===== src/rtl/tl_phase_scheduler.sv =====
// Demand-driven four-road intersection phase scheduler: latched requests, round-robin
// arbitration, occupancy-based green extension and emergency preemption.
module tl_phase_scheduler #(
  parameter logic [15:0] MIN_GREEN_CLOCKS = 16'd5,
  parameter logic [15:0] MAX_GREEN_CLOCKS = 16'd12,
  parameter logic [15:0] YELLOW_CLOCKS    = 16'd2,
  parameter logic [15:0] ALL_RED_CLOCKS   = 16'd2
) (
  input  logic       i_clk,
  input  logic       i_rst_n,
  input  logic [2:0] i_req,
  input  logic [2:0] i_occ,
  input  logic       i_emg,
  input  logic [1:0] i_emg_phase,
  output logic [2:0] o_r1_ryg,
  output logic [2:0] o_r2_ryg,
  output logic [2:0] o_r3_ryg,
  output logic [2:0] o_r4_ryg,
  output logic       o_r4_green_l,
  output logic [1:0] o_phase,
  output logic       o_phase_start,
  output logic       o_emg_active
);

  typedef enum logic [1:0] {ST_STARTUP, ST_GREEN, ST_YELLOW, ST_ALL_RED} state_e;

  localparam logic [1:0] PH_NS = 2'd0;
  localparam logic [1:0] PH_EW = 2'd1;
  localparam logic [1:0] PH_L4 = 2'd2;

  localparam logic [2:0] RED = 3'b100;
  localparam logic [2:0] YEL = 3'b010;
  localparam logic [2:0] GRN = 3'b001;

  state_e      state;
  logic [15:0] tmr;
  logic [15:0] g_cnt;
  logic [2:0]  pending;
  logic [1:0]  phase_q;
  logic        start_q;

  logic       emg_valid, emg_hold, other_pending, min_done, max_done, green_exit, select_now;
  logic [2:0] cur_mask, req_eff, pending_d;
  logic [1:0] rr1, rr2, next_phase;

  // NOTE: every signal written in always_comb gets a default first so no latch is inferred.
  always_comb begin
    emg_valid     = i_emg && (i_emg_phase != 2'd3);
    emg_hold      = emg_valid && (i_emg_phase == phase_q);
    cur_mask      = 3'b001 << phase_q;
    other_pending = |(pending & ~cur_mask);
    min_done      = g_cnt >= (MIN_GREEN_CLOCKS - 16'd1);
    max_done      = g_cnt >= (MAX_GREEN_CLOCKS - 16'd1);
    // Emergency for another phase cuts green short; emergency for this phase pins it.
    green_exit    = (emg_valid && (i_emg_phase != phase_q)) ||
                    (!emg_hold && other_pending && min_done && (!i_occ[phase_q] || max_done));
    select_now    = ((state == ST_STARTUP) || (state == ST_ALL_RED)) && (tmr == 16'd0);

    rr1 = (phase_q == PH_L4) ? PH_NS : phase_q + 2'd1;
    rr2 = (rr1 == PH_L4) ? PH_NS : rr1 + 2'd1;
    if (emg_valid)             next_phase = i_emg_phase;
    else if (pending[rr1])     next_phase = rr1;
    else if (pending[rr2])     next_phase = rr2;
    else if (pending[phase_q]) next_phase = phase_q;
    else                       next_phase = PH_NS;

    // Requests for the phase being served are dropped; the grant clear beats a same-cycle set.
    req_eff   = (state == ST_GREEN) ? (i_req & ~cur_mask) : i_req;
    pending_d = pending | req_eff;
    if (select_now) pending_d = pending_d & ~(3'b001 << next_phase);
  end

  // NOTE: sequential state uses non-blocking assignments so all registers update together.
  always_ff @(posedge i_clk or negedge i_rst_n) begin
    if (!i_rst_n) begin
      state   <= ST_STARTUP;
      tmr     <= ALL_RED_CLOCKS - 16'd1;
      g_cnt   <= 16'd0;
      pending <= 3'b000;
      phase_q <= PH_NS;
      start_q <= 1'b0;
    end else begin
      pending <= pending_d;
      start_q <= 1'b0;
      case (state)
        ST_STARTUP, ST_ALL_RED: begin
          if (tmr == 16'd0) begin
            state   <= ST_GREEN;
            phase_q <= next_phase;
            start_q <= 1'b1;
            g_cnt   <= 16'd0;
          end else begin
            tmr <= tmr - 16'd1;
          end
        end
        ST_GREEN: begin
          if (green_exit) begin
            state <= ST_YELLOW;
            tmr   <= YELLOW_CLOCKS - 16'd1;
          end else if (!max_done) begin
            g_cnt <= g_cnt + 16'd1;
          end
        end
        ST_YELLOW: begin
          if (tmr == 16'd0) begin
            state <= ST_ALL_RED;
            tmr   <= ALL_RED_CLOCKS - 16'd1;
          end else begin
            tmr <= tmr - 16'd1;
          end
        end
        default: state <= ST_STARTUP;
      endcase
    end
  end

  logic [2:0] lamp;

  always_comb begin
    o_r1_ryg     = RED;
    o_r2_ryg     = RED;
    o_r3_ryg     = RED;
    o_r4_ryg     = RED;
    o_r4_green_l = 1'b0;
    lamp         = (state == ST_GREEN) ? GRN : YEL;
    if ((state == ST_GREEN) || (state == ST_YELLOW)) begin
      case (phase_q)
        PH_NS: begin
          o_r1_ryg = lamp;
          o_r3_ryg = lamp;
        end
        PH_EW: begin
          o_r2_ryg = lamp;
          o_r4_ryg = lamp;
        end
        PH_L4: begin
          o_r4_ryg     = lamp;
          o_r4_green_l = (state == ST_GREEN);
        end
        default: ;
      endcase
    end
  end

  assign o_phase       = phase_q;
  assign o_phase_start = start_q;
  assign o_emg_active  = (state == ST_GREEN) && emg_hold;

endmodule


===== config.mk =====
export PLATFORM = ihp-sg13g2
export DESIGN_NAME = tl_phase_scheduler
export DESIGN_NICKNAME = d
export VERILOG_FILES = /design/src/rtl/tl_phase_scheduler.sv
export SDC_FILE = /design/constraint.sdc
export NUM_CORES = 1
export LEC_CHECK = 0
export BUFFER_PORTS_ARGS = -buffer_cell sg13g2_buf_2
export CORE_ASPECT_RATIO = 1.5
export CORE_UTILIZATION = 31
export CTS_BUF_LIST = sg13g2_buf_8
export CTS_CLUSTER_SIZE = 8
export DETAILED_ROUTE_END_ITERATION = 8
export SLEW_MARGIN = 20
export SYNTH_ARGS = -nofsm -noshare
export SYNTH_HDL_FRONTEND = slang
export SYNTH_SLANG_ARGS = --single-unit

===== constraint.sdc =====
create_clock -name i_clk -period 1.46 [get_ports i_clk]
set_clock_uncertainty 0.1 [all_clocks]
set_input_delay 0.073 -clock i_clk [delete_from_list [all_inputs] [get_ports i_clk]]
set_output_delay 0.073 -clock i_clk [all_outputs]
set_load 0.01 [all_outputs]

==> metrics.md, run 1 <==
| Metric | Value |
|---|---|
| Status | `completed` |
| Commonest non-fill, non-tap cell in the layout | `dfrbpq_1` |
| DRT Pass-1 Iters | `4` |
| CTS sink cnt | `40` |
| TritonCTS clock tree | `done` |
| N_diodes | `0` |
| Root Buffer | `buf_8` |
| Sequential cell area | `1960 µm²` |
| Filler Cell Count | `771` |
| Max-fanout violation count | `0` |
| Syn Inst Count | `238` |
| Hold_ws | `0.0163 ns` |
| Multiplexer area fraction after synthesis | `1.42%` |
| Fmax | `0.715 GHz` |
| Tmin final | `1.40 ns` |
| Seq/Total Area, Yosys | `51.2%` |
| Worst setup margin | `0.0611 ns` |
| Simple-Gate Fraction of Synth Area | `24.9%` |
| Switching share of power | `14.7%` |
| Sw Pwr | `0.000335 W` |
| GRT Util Overall | `4.84%` |
| Logic pwr share | `4.2%` |
| Tap cells | `0` |
| Synth unique cells | `31` |
| Fin. Hold Viols | `0` |
| H-tree levels | `3` |
| Seq pwr share | `63.7%` |
| Core Util, Final | `37.7%` |
| FP Rows | `35` |
| Most frequent cells in the layout | `38 x dfrbpq_1, 29 x buf_2, 28 x buf_1` |
| Endpoints failing setup | `0` |
| PwrDens | `504 nW/µm²` |
| Critical Path AT | `1.35 ns` |
| Clock latency at the later pin of the worst-skew pair | `0.17 ns` |
| XOR/XNOR share of the synthesized area | `0.759%` |
| Yosys reg bits | `40` |
| Antenna violations before repair | `0` |
| Placer Congestion | `0.496` |
| Vias per inst | `6.17` |
| ANT nets after route | `0` |
| Worst-Margin Slew | `0.255 ns` |
| RSZ-0062 raised after global routing | `yes` |
| Nets | `311` |
| Dpl ws | `0.0315 ns` |
| Largest family of logic cells by synthesized area | `simple AND/OR/NAND/NOR gates` |
| Wire per inst | `23.3 µm` |
| Final Routed Wirelength | `6950 µm` |
| # DRC | `0` |
| Setup tns final | `0 ns` |
| PortBufs | `27` |
| Slew Limit Headroom | `89.8%` |
| Avg Cell Area, Syn | `16.1 µm²` |
| Vias in the first global route | `1,884` |
| Share of cells above drive strength 1 | `17.8%` |
| Clock Pin Slew Worst Setup and Hold Paths | `0.03 ns` |
| Initial core utilization | `32.0%` |
| Largest net degree at the start of global routing | `9` |
| Clock power share | `32.1%` |
| DR vias | `1,840` |
| Syn_nets | `249` |
| Worst-case vdd ir drop | `4.21 mV` |
| Endpoint class of the critical path | `register` |
| Cts bufs inserted | `9` |
| CP Data Required Time | `1.41 ns` |
| Fin crit share | `95.8%` |
| Core Footprint | `11,900 µm²` |
| CP Launch Type | `register` |
| Compound-Gate Fraction of Synth Area | `16.8%` |
| First-pass GRT wire length | `11,500 µm` |
| Iter 0 DRT Violations | `99` |
| Floorplan die width | `126 µm` |
| # IOs | `28` |
| Die area | `21,500 µm²` |
| Mapped Area | `3820 µm²` |
| Die H | `171 µm` |
| Internal | `0.00193 W` |
| Max clock buf depth | `2` |
| Synth Warn # | `1` |
| Hold crit path type | `in -> async` |
| Max_cap viols | `0` |
| Largest fanout on the critical path | `8` |
| Leak | `486 nW` |
| Slew Viols, Final | `0` |
| Hpwl dp | `5450 µm` |
| Layout area overhead | `17.6%` |
| Area of the multi-input gates | `1700 µm²` |
| CP Class | `reg -> reg` |
| Gr ovfl total | `0` |
[sequential cells by signal (all words and copies together) (netlist names)]
register,flops
o_phase,2
tmr,16
g_cnt,16
o_phase_start,1
pending,3
state,2
[power by group through the flow]
| stage | combinational, W | sequential, W | clock, W |
|---|---|---|---|
| 6_report | 0.0000955 | 0.00145 | 0.000729 |
| 5_1_grt | 0.000106 | 0.00144 | 0.000784 |
| 4_1_cts | 0.0000961 | 0.00144 | 0.000745 |
| 3_5_place_dp | 0.0000925 | 0.00146 | 0 |
| 3_3_place_gp | 0.0000915 | 0.00146 | 0 |
| 2_1_floorplan | 0.0000417 | 0.00145 | 0 |
[synth_stat cells, drive strengths merged]
cell type	n	area, µm²
or3	2	25.4
nand2b	10	96.2
inv	18	98.0
and3	1	12.7
a221oi	2	29.0
a22oi	5	54.2
nand2	14	105
a21oi	22	205
a21o	15	191
nor2	18	131
dfrbpq	40	1960
nand4	4	43.5
or2	7	67.1
xor2	2	29.0
nor2b	4	36.3
nand3	5	45.4
and2	24	218
nor3	6	61.7
buf	9	90.7
o21ai	18	163
mux2	3	54.4
nor4	9	109
[layout make-up]
| type | count | share of cell area (%) |
|---|---|---|
| repair buffers | 60 | 11.6 |
| inverters | 18 | 2.18 |
| multi-input cells | 171 | 37.9 |
| flip-flops and latches | 40 | 43.6 |
| clock buffers | 9 | 4.72 |
[kinds of logic after synthesis]
| family | after synthesis |
|---|---|
| and+or+nand+nor | 104 |
| buffers and inverters | 27 |
| AOI/OAI and AO/OA | 62 |
| muxes | 3 |
| DFF | 40 |
| xor gates and xnor gates | 2 |
[timing repair]
| action | 4_1_cts | 5_1_grt |
|---|---|---|
| gates resized for setup | 0 | 8 |
| endpoints found under the hold margin | 2 | 0 |
| setup endpoints to repair | 0 | 32 |
| setup buffers | 0 | 2 |
| hold buffers | 2 | 0 |
[worst max-delay path, cell delays in order (launching register included)]
cell      delay (ns)
dfrbpq_1        0.26
nor2b_2         0.16
a221oi_1        0.09
or2_2           0.16
o21ai_1         0.17
or2_1           0.15
buf_8           0.09
a21o_1          0.10
[final timing paths]
path                            startpoint    endpoint  slack (ns)  cells after the start
worst max-delay path            o_phase[0]      tmr[9]        0.06                      7
worst min-delay path               i_rst_n    g_cnt[4]        0.02                      1
worst max register to register  o_phase[0]      tmr[9]        0.06                      7
worst min register to register    g_cnt[4]    g_cnt[4]        0.17                      1
max in group asynchronous          i_rst_n      tmr[7]        0.77                      3
min in group i_clk                i_req[1]  pending[1]        0.02                      3
[stage by stage]
stage	power [W]	area (µm²)	std cells
3_5_place_dp	0.00155	4210	285
3_3_place_gp	0.00155	4210	285
4_1_cts	0.00228	4450	296
6_report	0.00227	4500	298
2_1_floorplan	0.00150	3820	238
5_1_grt	0.00233	4500	298
[metal layers]
| layer | track usage [%] | routed length, µm |
|---|---|---|
| Metal3 | 6.55 | 2570 |
| Metal5 | 0 | 16 |
| Metal4 | 0.112 | 252 |
| Metal2 | 13.7 | 4110 |
Power figures use the tool's default switching activity.
==> inputs of run 2 (changes only) <==
CTS_BUF_LIST = unset   (was sg13g2_buf_8)
CTS_CLUSTER_SIZE = 6   (was 8)
clock period = 1.5 ns   (was 1.46 ns; I/O delays follow)
==> metrics.md, run 2 (synthesized netlist as in run 1, its figures left out) <==
| Metric | Value |
|---|---|
| Wire per inst | `23.0 µm (-1.5%)` |
| Endpoint class of the critical path | `register` |
| R2r endpoint | `g_cnt[0]` |
| Largest net degree at the start of global routing | `9 (unchanged)` |
| Core Util, Final | `37.8% (+0.12 points)` |
| Total length of routed Metal4 wires | `208 µm (-17%)` |
| R2R setup slack | `0.04 ns (-0.02 ns)` |
| Slew Viols, Final | `0 (unchanged)` |
| Hpwl dp | `5420 µm (-0.41%)` |
| Critical Path AT | `1.46 ns (+0.11 ns)` |
| Max-fanout violation count | `0 (unchanged)` |
| CP Launch Type | `register` |
| Placed cells | `280 (-1.8%)` |
| Largest fanout on the critical path | `8 (unchanged)` |
| CP Class | `reg -> reg` |
| Final Routed Wirelength | `7010 µm (+0.81%)` |
| Final Instance Count excl. Fillers | `305 (+2.3%)` |
| Tmin final | `1.46 ns (+0.0572 ns)` |
| H-tree levels | `3 (unchanged)` |
| DRT Pass-1 Iters | `4 (unchanged)` |
| Hold Path Depth | `3` |
| Worst r2r src | `tmr[5]` |
| PwrDens | `430 nW/µm² (-15%)` |
| First-pass GRT wire length | `11,500 µm (+0.44%)` |
| RSZ-0062 raised after global routing | `yes` |
| Share of cells above drive strength 1 | `20.3% (+2.5 points)` |
| Commonest non-fill, non-tap cell in the layout | `dfrbpq_1` |
| Dpl ws | `0.0614 ns (+0.0299 ns)` |
| Reg2Reg Depth | `8 (+1)` |
| Clock latency at the later pin of the worst-skew pair | `0.22 ns (+0.05 ns)` |
| Floorplan die width | `126 µm (unchanged)` |
| Vias per inst | `6.17 (about the same)` |
| Worst setup margin | `0.0439 ns (-0.0172 ns)` |
| Endpoints failing setup | `0 (unchanged)` |
| Slew Limit Headroom | `89.8% (about the same)` |
| Iter 0 DRT Violations | `86 (-13%)` |
| Vias in the first global route | `1,831 (-2.8%)` |
| ANT nets after route | `0 (unchanged)` |
| CP Data Required Time | `1.51 ns (+0.10 ns)` |
| Max_cap viols | `0 (unchanged)` |
| Total power | `0.00194 W (-14%)` |
| Fmax | `0.687 GHz (-3.9%)` |
| Clock Pin Slew Worst Setup and Hold Paths | `0.04 ns (about the same)` |
| Die area | `21,500 µm² (unchanged)` |
| Root Buffer | `buf_4` |
| DR vias | `1,883 (+2.3%)` |
| Leak | `479 nW (-1.4%)` |
| TritonCTS clock tree | `done` |
| Nets | `318 (+2.3%)` |
| Most frequent cells in the layout | `36 x dfrbpq_1, 34 x buf_2, 28 x buf_1` |
| Hold_ws | `0.0350 ns (+0.0187 ns)` |
| Worst-Margin Slew | `0.255 ns (+0.000521 ns)` |
| Fin. Hold Viols | `0 (unchanged)` |
| Worst-case vdd ir drop | `4.76 mV (+13%)` |
| Layout area overhead | `18.0%` |
| Die H | `171 µm (unchanged)` |
| # IOs | `28 (unchanged)` |
| # DRC | `0 (unchanged)` |
| Antenna violations before repair | `0 (unchanged)` |
| Cts bufs inserted | `9 (unchanged)` |
| Hold crit path type | `in -> reg` |
| WL Metal2 | `4270 µm (+3.7%)` |
| Initial core utilization | `32.0% (unchanged)` |
| Highest metal used | `Metal4` |
| FP Rows | `35 (unchanged)` |
| Status | `completed` |
| CTS sink cnt | `40 (unchanged)` |
| Largest registers | `g_cnt (16), tmr (16), pending (3)` |
| Metal3 WL | `2530 µm (-1.4%)` |
| HP Start | `i_emg_phase[0]` |
| PortBufs | `27 (unchanged)` |
| Fin crit share | `97.1% (+1.3 points)` |
| N_diodes | `0 (unchanged)` |
| Gr ovfl total | `0 (unchanged)` |
| Core Footprint | `11,900 µm² (unchanged)` |
| Tap cells | `0 (unchanged)` |
| Hold Path End | `pending[1]` |
| GRT Util Overall | `4.82% (-0.019 points)` |
| Max clock buf depth | `2 (unchanged)` |
| Placer Congestion | `0.495 (-0.20%)` |
[run 2: cell types whose count changed in the layout (fill, tap and decap cells not counted), sizes merged]
cell | before | now
dlygate4sd3 | 2 | 4
buf | 67 | 72
[run 2: worst max path at each step]
stage                    end  cells after the start  slack (ns)  startpoint
finish              g_cnt[0]                      8        0.04      tmr[5]
detailed placement    tmr[7]                      6        0.06  o_phase[1]
global route        g_cnt[0]                      8       -0.04      tmr[6]
CTS                  tmr[15]                      6        0.04  o_phase[1]
floorplan           g_cnt[0]                      6        0.09      tmr[4]
global placement     tmr[15]                      6        0.09  o_phase[1]
[run 2: critical path, stage by stage (launching register included)]
cell and delay [ns]:
dfrbpq_2 0.19, or3_1 0.16, nor4_2 0.17, buf_2 0.13
nand4_1 0.10, buf_2 0.11, nor3_2 0.12, a21oi_2 0.10
mux2_1 0.15
[run 2: area by class of cell]
class / count / area [µm²]
inverters: 18 / 98.0
repair buffers: 67 / 601
flip-flops and latches: 40 / 1970
multi-input cells: 171 / 1720
clock buffers: 9 / 131
fillers: 798 / 7420
[run 2: power breakdown]
group / internal [W] / switching (W) / total, W
Sequential: 0.00140 / 0.00000504 / 0.00140
Combinational: 0.0000432 / 0.0000513 / 0.0000946
Clock: 0.000220 / 0.000225 / 0.000445
Total: 0.00166 / 0.000281 / 0.00194
[run 2: repair_timing]
action / 4_1_cts / 5_1_grt
setup buffers: 0 / 12
hold buffers: 4 / 0
hold endpoints to repair: 6 / 0
endpoints found under the setup margin: 0 / 23
resized for setup: 0 / 18
[run 2: routing by layer]
| metal | track usage (%) | up-vias |
|---|---|---|
| Metal5 | 0 | - |
| Metal4 | 0.0669 | 0 |
| Metal3 | 6.21 | 40 |
| Metal2 | 14.1 | 859 |
| Metal1 | - | 984 |
[run 2: stage by stage]
stage / instance area (µm²) / setup TNS, ns
2_1_floorplan: 3820 / 0
3_3_place_gp: 4150 / 0
3_5_place_dp: 4150 / 0
4_1_cts: 4350 / 0
5_1_grt: 4510 / -0.0943
6_report: 4510 / 0
==> inputs of run 3 (changes only) <==
CELL_PAD_IN_SITES_DETAIL_PLACEMENT = 2   (was unset)
CELL_PAD_IN_SITES_GLOBAL_PLACEMENT = 2   (was unset)
PLACE_DENSITY_LB_ADDON = 0.1   (was unset)
==> metrics.md, run 3 (synthesized netlist as in run 1, its figures left out) <==
| Metric | Value |
|---|---|
| Status | `completed` |
| PortBufs | `27 (unchanged)` |
| N_diodes | `0 (unchanged)` |
| Core Footprint | `11,900 µm² (unchanged)` |
| Initial core utilization | `32.0% (unchanged)` |
| Crit path cell chain | `or3_1 -> nor4_2 -> nand4_1 -> buf_1 -> nor3_2 -> a21oi_2 -> buf_8 -> a21o_1` |
| Setup tns final | `0 ns (unchanged)` |
| Filler Cell Count | `831 (+4.1%)` |
| Worst-Margin Slew | `0.270 ns (+0.0149 ns)` |
| PwrDens | `436 nW/µm² (+1.3%)` |
| # IOs | `28 (unchanged)` |
| Gr ovfl total | `0 (unchanged)` |
| Endpoints failing setup | `0 (unchanged)` |
| Area of the multi-input gates | `1720 µm² (unchanged)` |
| Slowest cell on the critical path | `dfrbpq_2` |
| Max clock buf depth | `2 (unchanged)` |
| CP top delay family | `simple AND/OR/NAND/NOR gates` |
| First-pass GRT wire length | `13,500 µm (+17%)` |
| Wire per inst | `28.1 µm (+23%)` |
| Commonest non-fill, non-tap cell in the layout | `dfrbpq_1` |
| Final Routed Wirelength | `8530 µm (+22%)` |
| Dpl cell area | `4220 µm² (+1.5%)` |
| Endpoint class of the critical path | `register` |
| # DRC | `0 (unchanged)` |
| Clock latency at the later pin of the worst-skew pair | `0.23 ns (about the same)` |
| R2r endpoint | `g_cnt[2]` |
| CTS sink cnt | `40 (unchanged)` |
| CP Class | `reg -> reg` |
| Antenna violations before repair | `0 (unchanged)` |
| Tap cells | `0 (unchanged)` |
| Slew Limit Headroom | `89.2% (-0.59 points)` |
| ANT nets after route | `0 (unchanged)` |
| Most frequent cells in the layout | `37 x dfrbpq_1, 30 x buf_2, 28 x buf_1` |
| Worst setup path endpoint | `g_cnt[2]` |
| Critical path buffers and inverters | `2 (unchanged)` |
| H-tree levels | `3 (unchanged)` |
| Sequential cell area | `1970 µm² (about the same)` |
| DRT Pass-1 Iters | `4 (unchanged)` |
| Largest fanout on the critical path | `8 (unchanged)` |
| CP Data Required Time | `1.51 ns (about the same)` |
| Root Buffer | `buf_4` |
| Slowest stage delay, CP | `0.20 ns (about the same)` |
| Max_cap viols | `0 (unchanged)` |
| Finished Cell Area | `4520 µm² (+0.20%)` |
| CP Launch Point | `tmr[5]` |
| WL Metal2 | `5280 µm (+24%)` |
| Crit. path cell count | `8 (unchanged)` |
| Share of cells above drive strength 1 | `18.8% (-1.5 points)` |
| Die H | `171 µm (unchanged)` |
| Layout area overhead | `18.3%` |
| Placer Congestion | `0.496 (+0.14%)` |
| Slew Viols, Final | `0 (unchanged)` |
| Metal3 WL | `3210 µm (+27%)` |
| FP Rows | `35 (unchanged)` |
| RSZ-0062 raised after global routing | `yes` |
| Total power | `0.00197 W (+1.5%)` |
| Cts bufs inserted | `9 (unchanged)` |
| Reg2Reg Depth | `8 (unchanged)` |
| Iter 0 DRT Violations | `79 (-8.1%)` |
| Nets | `316 (-0.63%)` |
| Leak | `474 nW (-1.0%)` |
| Fin crit share | `97.0% (about the same)` |
| R2R setup slack | `0.05 ns (about the same)` |
| CP Launch Type | `register` |
| TritonCTS clock tree | `done` |
| Fin. Hold Viols | `0 (unchanged)` |
| Largest registers | `g_cnt (16), tmr (16), pending (3)` |
| Largest net degree at the start of global routing | `9 (unchanged)` |
| Clock Pin Slew Worst Setup and Hold Paths | `0.04 ns (about the same)` |
| Core Util, Final | `37.9% (+0.076 points)` |
| Worst-case vdd ir drop | `4.66 mV (-2.0%)` |
| Vias per inst | `6.10 (-1.2%)` |
| Floorplan die width | `126 µm (unchanged)` |
| DR vias | `1,849 (-1.8%)` |
| GRT Util Overall | `5.81% (+0.99 points)` |
| Worst r2r src | `tmr[5]` |
| Fmax | `0.687 GHz (about the same)` |
| Total length of routed Metal4 wires | `36 µm (-83%)` |
| Hpwl dp | `6600 µm (+22%)` |
| Tmin final | `1.45 ns (-0.00129 ns)` |
| Hold crit path type | `in -> reg` |
| Vias in the first global route | `2,048 (+12%)` |
| Die area | `21,500 µm² (unchanged)` |
| Critical Path AT | `1.47 ns (about the same)` |
| Max-fanout violation count | `0 (unchanged)` |
run 3: what timing repair did:
item                                    CTS  global route
endpoints found under the setup margin    1            35
endpoints found under the hold margin     4             0
gates resized for setup                   1             9
hold buffers                              4             0
setup buffers                             0             6
pin swaps                                 0            11
run 3: stage by stage:
step / instances / setup slack [ns] / hold WS (ns)
after floorplan: 238 / 0.0879 / 0.0720
after global placement: 284 / 0.0467 / 0.163
after detailed placement: 284 / 0.0213 / 0.165
after CTS: 297 / 0.0129 / 0.0131
after global routing: 303 / -0.0449 / 0.00117
final: 303 / 0.0452 / 0.0198
run 3: worst min-delay path by stage:
| stage | endpoint | slack, ns | startpoint | depth (start not counted) |
|---|---|---|---|---|
| global route | pending[0] | 0.001 | i_emg_phase[1] | 3 |
| global placement | pending[2] | 0.16 | i_req[2] | 3 |
| floorplan | g_cnt[0] | 0.07 | i_rst_n | 0 |
| detailed placement | g_cnt[11] | 0.16 | g_cnt[11] | 1 |
| finish | pending[0] | 0.02 | i_emg_phase[1] | 3 |
| CTS | pending[0] | 0.01 | i_emg_phase[1] | 3 |
run 3: cell type report:
type                    count  area share [%]
multi-input cells         171            38.0
inverters                  18            2.17
clock buffers               9            2.89
repair buffers             65            13.5
flip-flops and latches     40            43.4
run 3: power by group:
group | switching, W | internal (W)
clock | 0.000249 | 0.000220
sequential | 0.00000492 | 0.00140
combinational | 0.0000562 | 0.0000453
total | 0.000310 | 0.00166
run 3: metal layers:
metal	vias to the layer above	part of all wire (%)	track usage, %
Metal1	978	-	-
Metal3	8	38	7.66
Metal2	863	62	16.8
Metal4	0	0.42	0
Metal5	-	0	0
run 3: tightest hold or removal path, cell delays in order:
cell and delay, ns:
buf_2 0.08, a21oi_1 0.10, a22oi_1 0.06
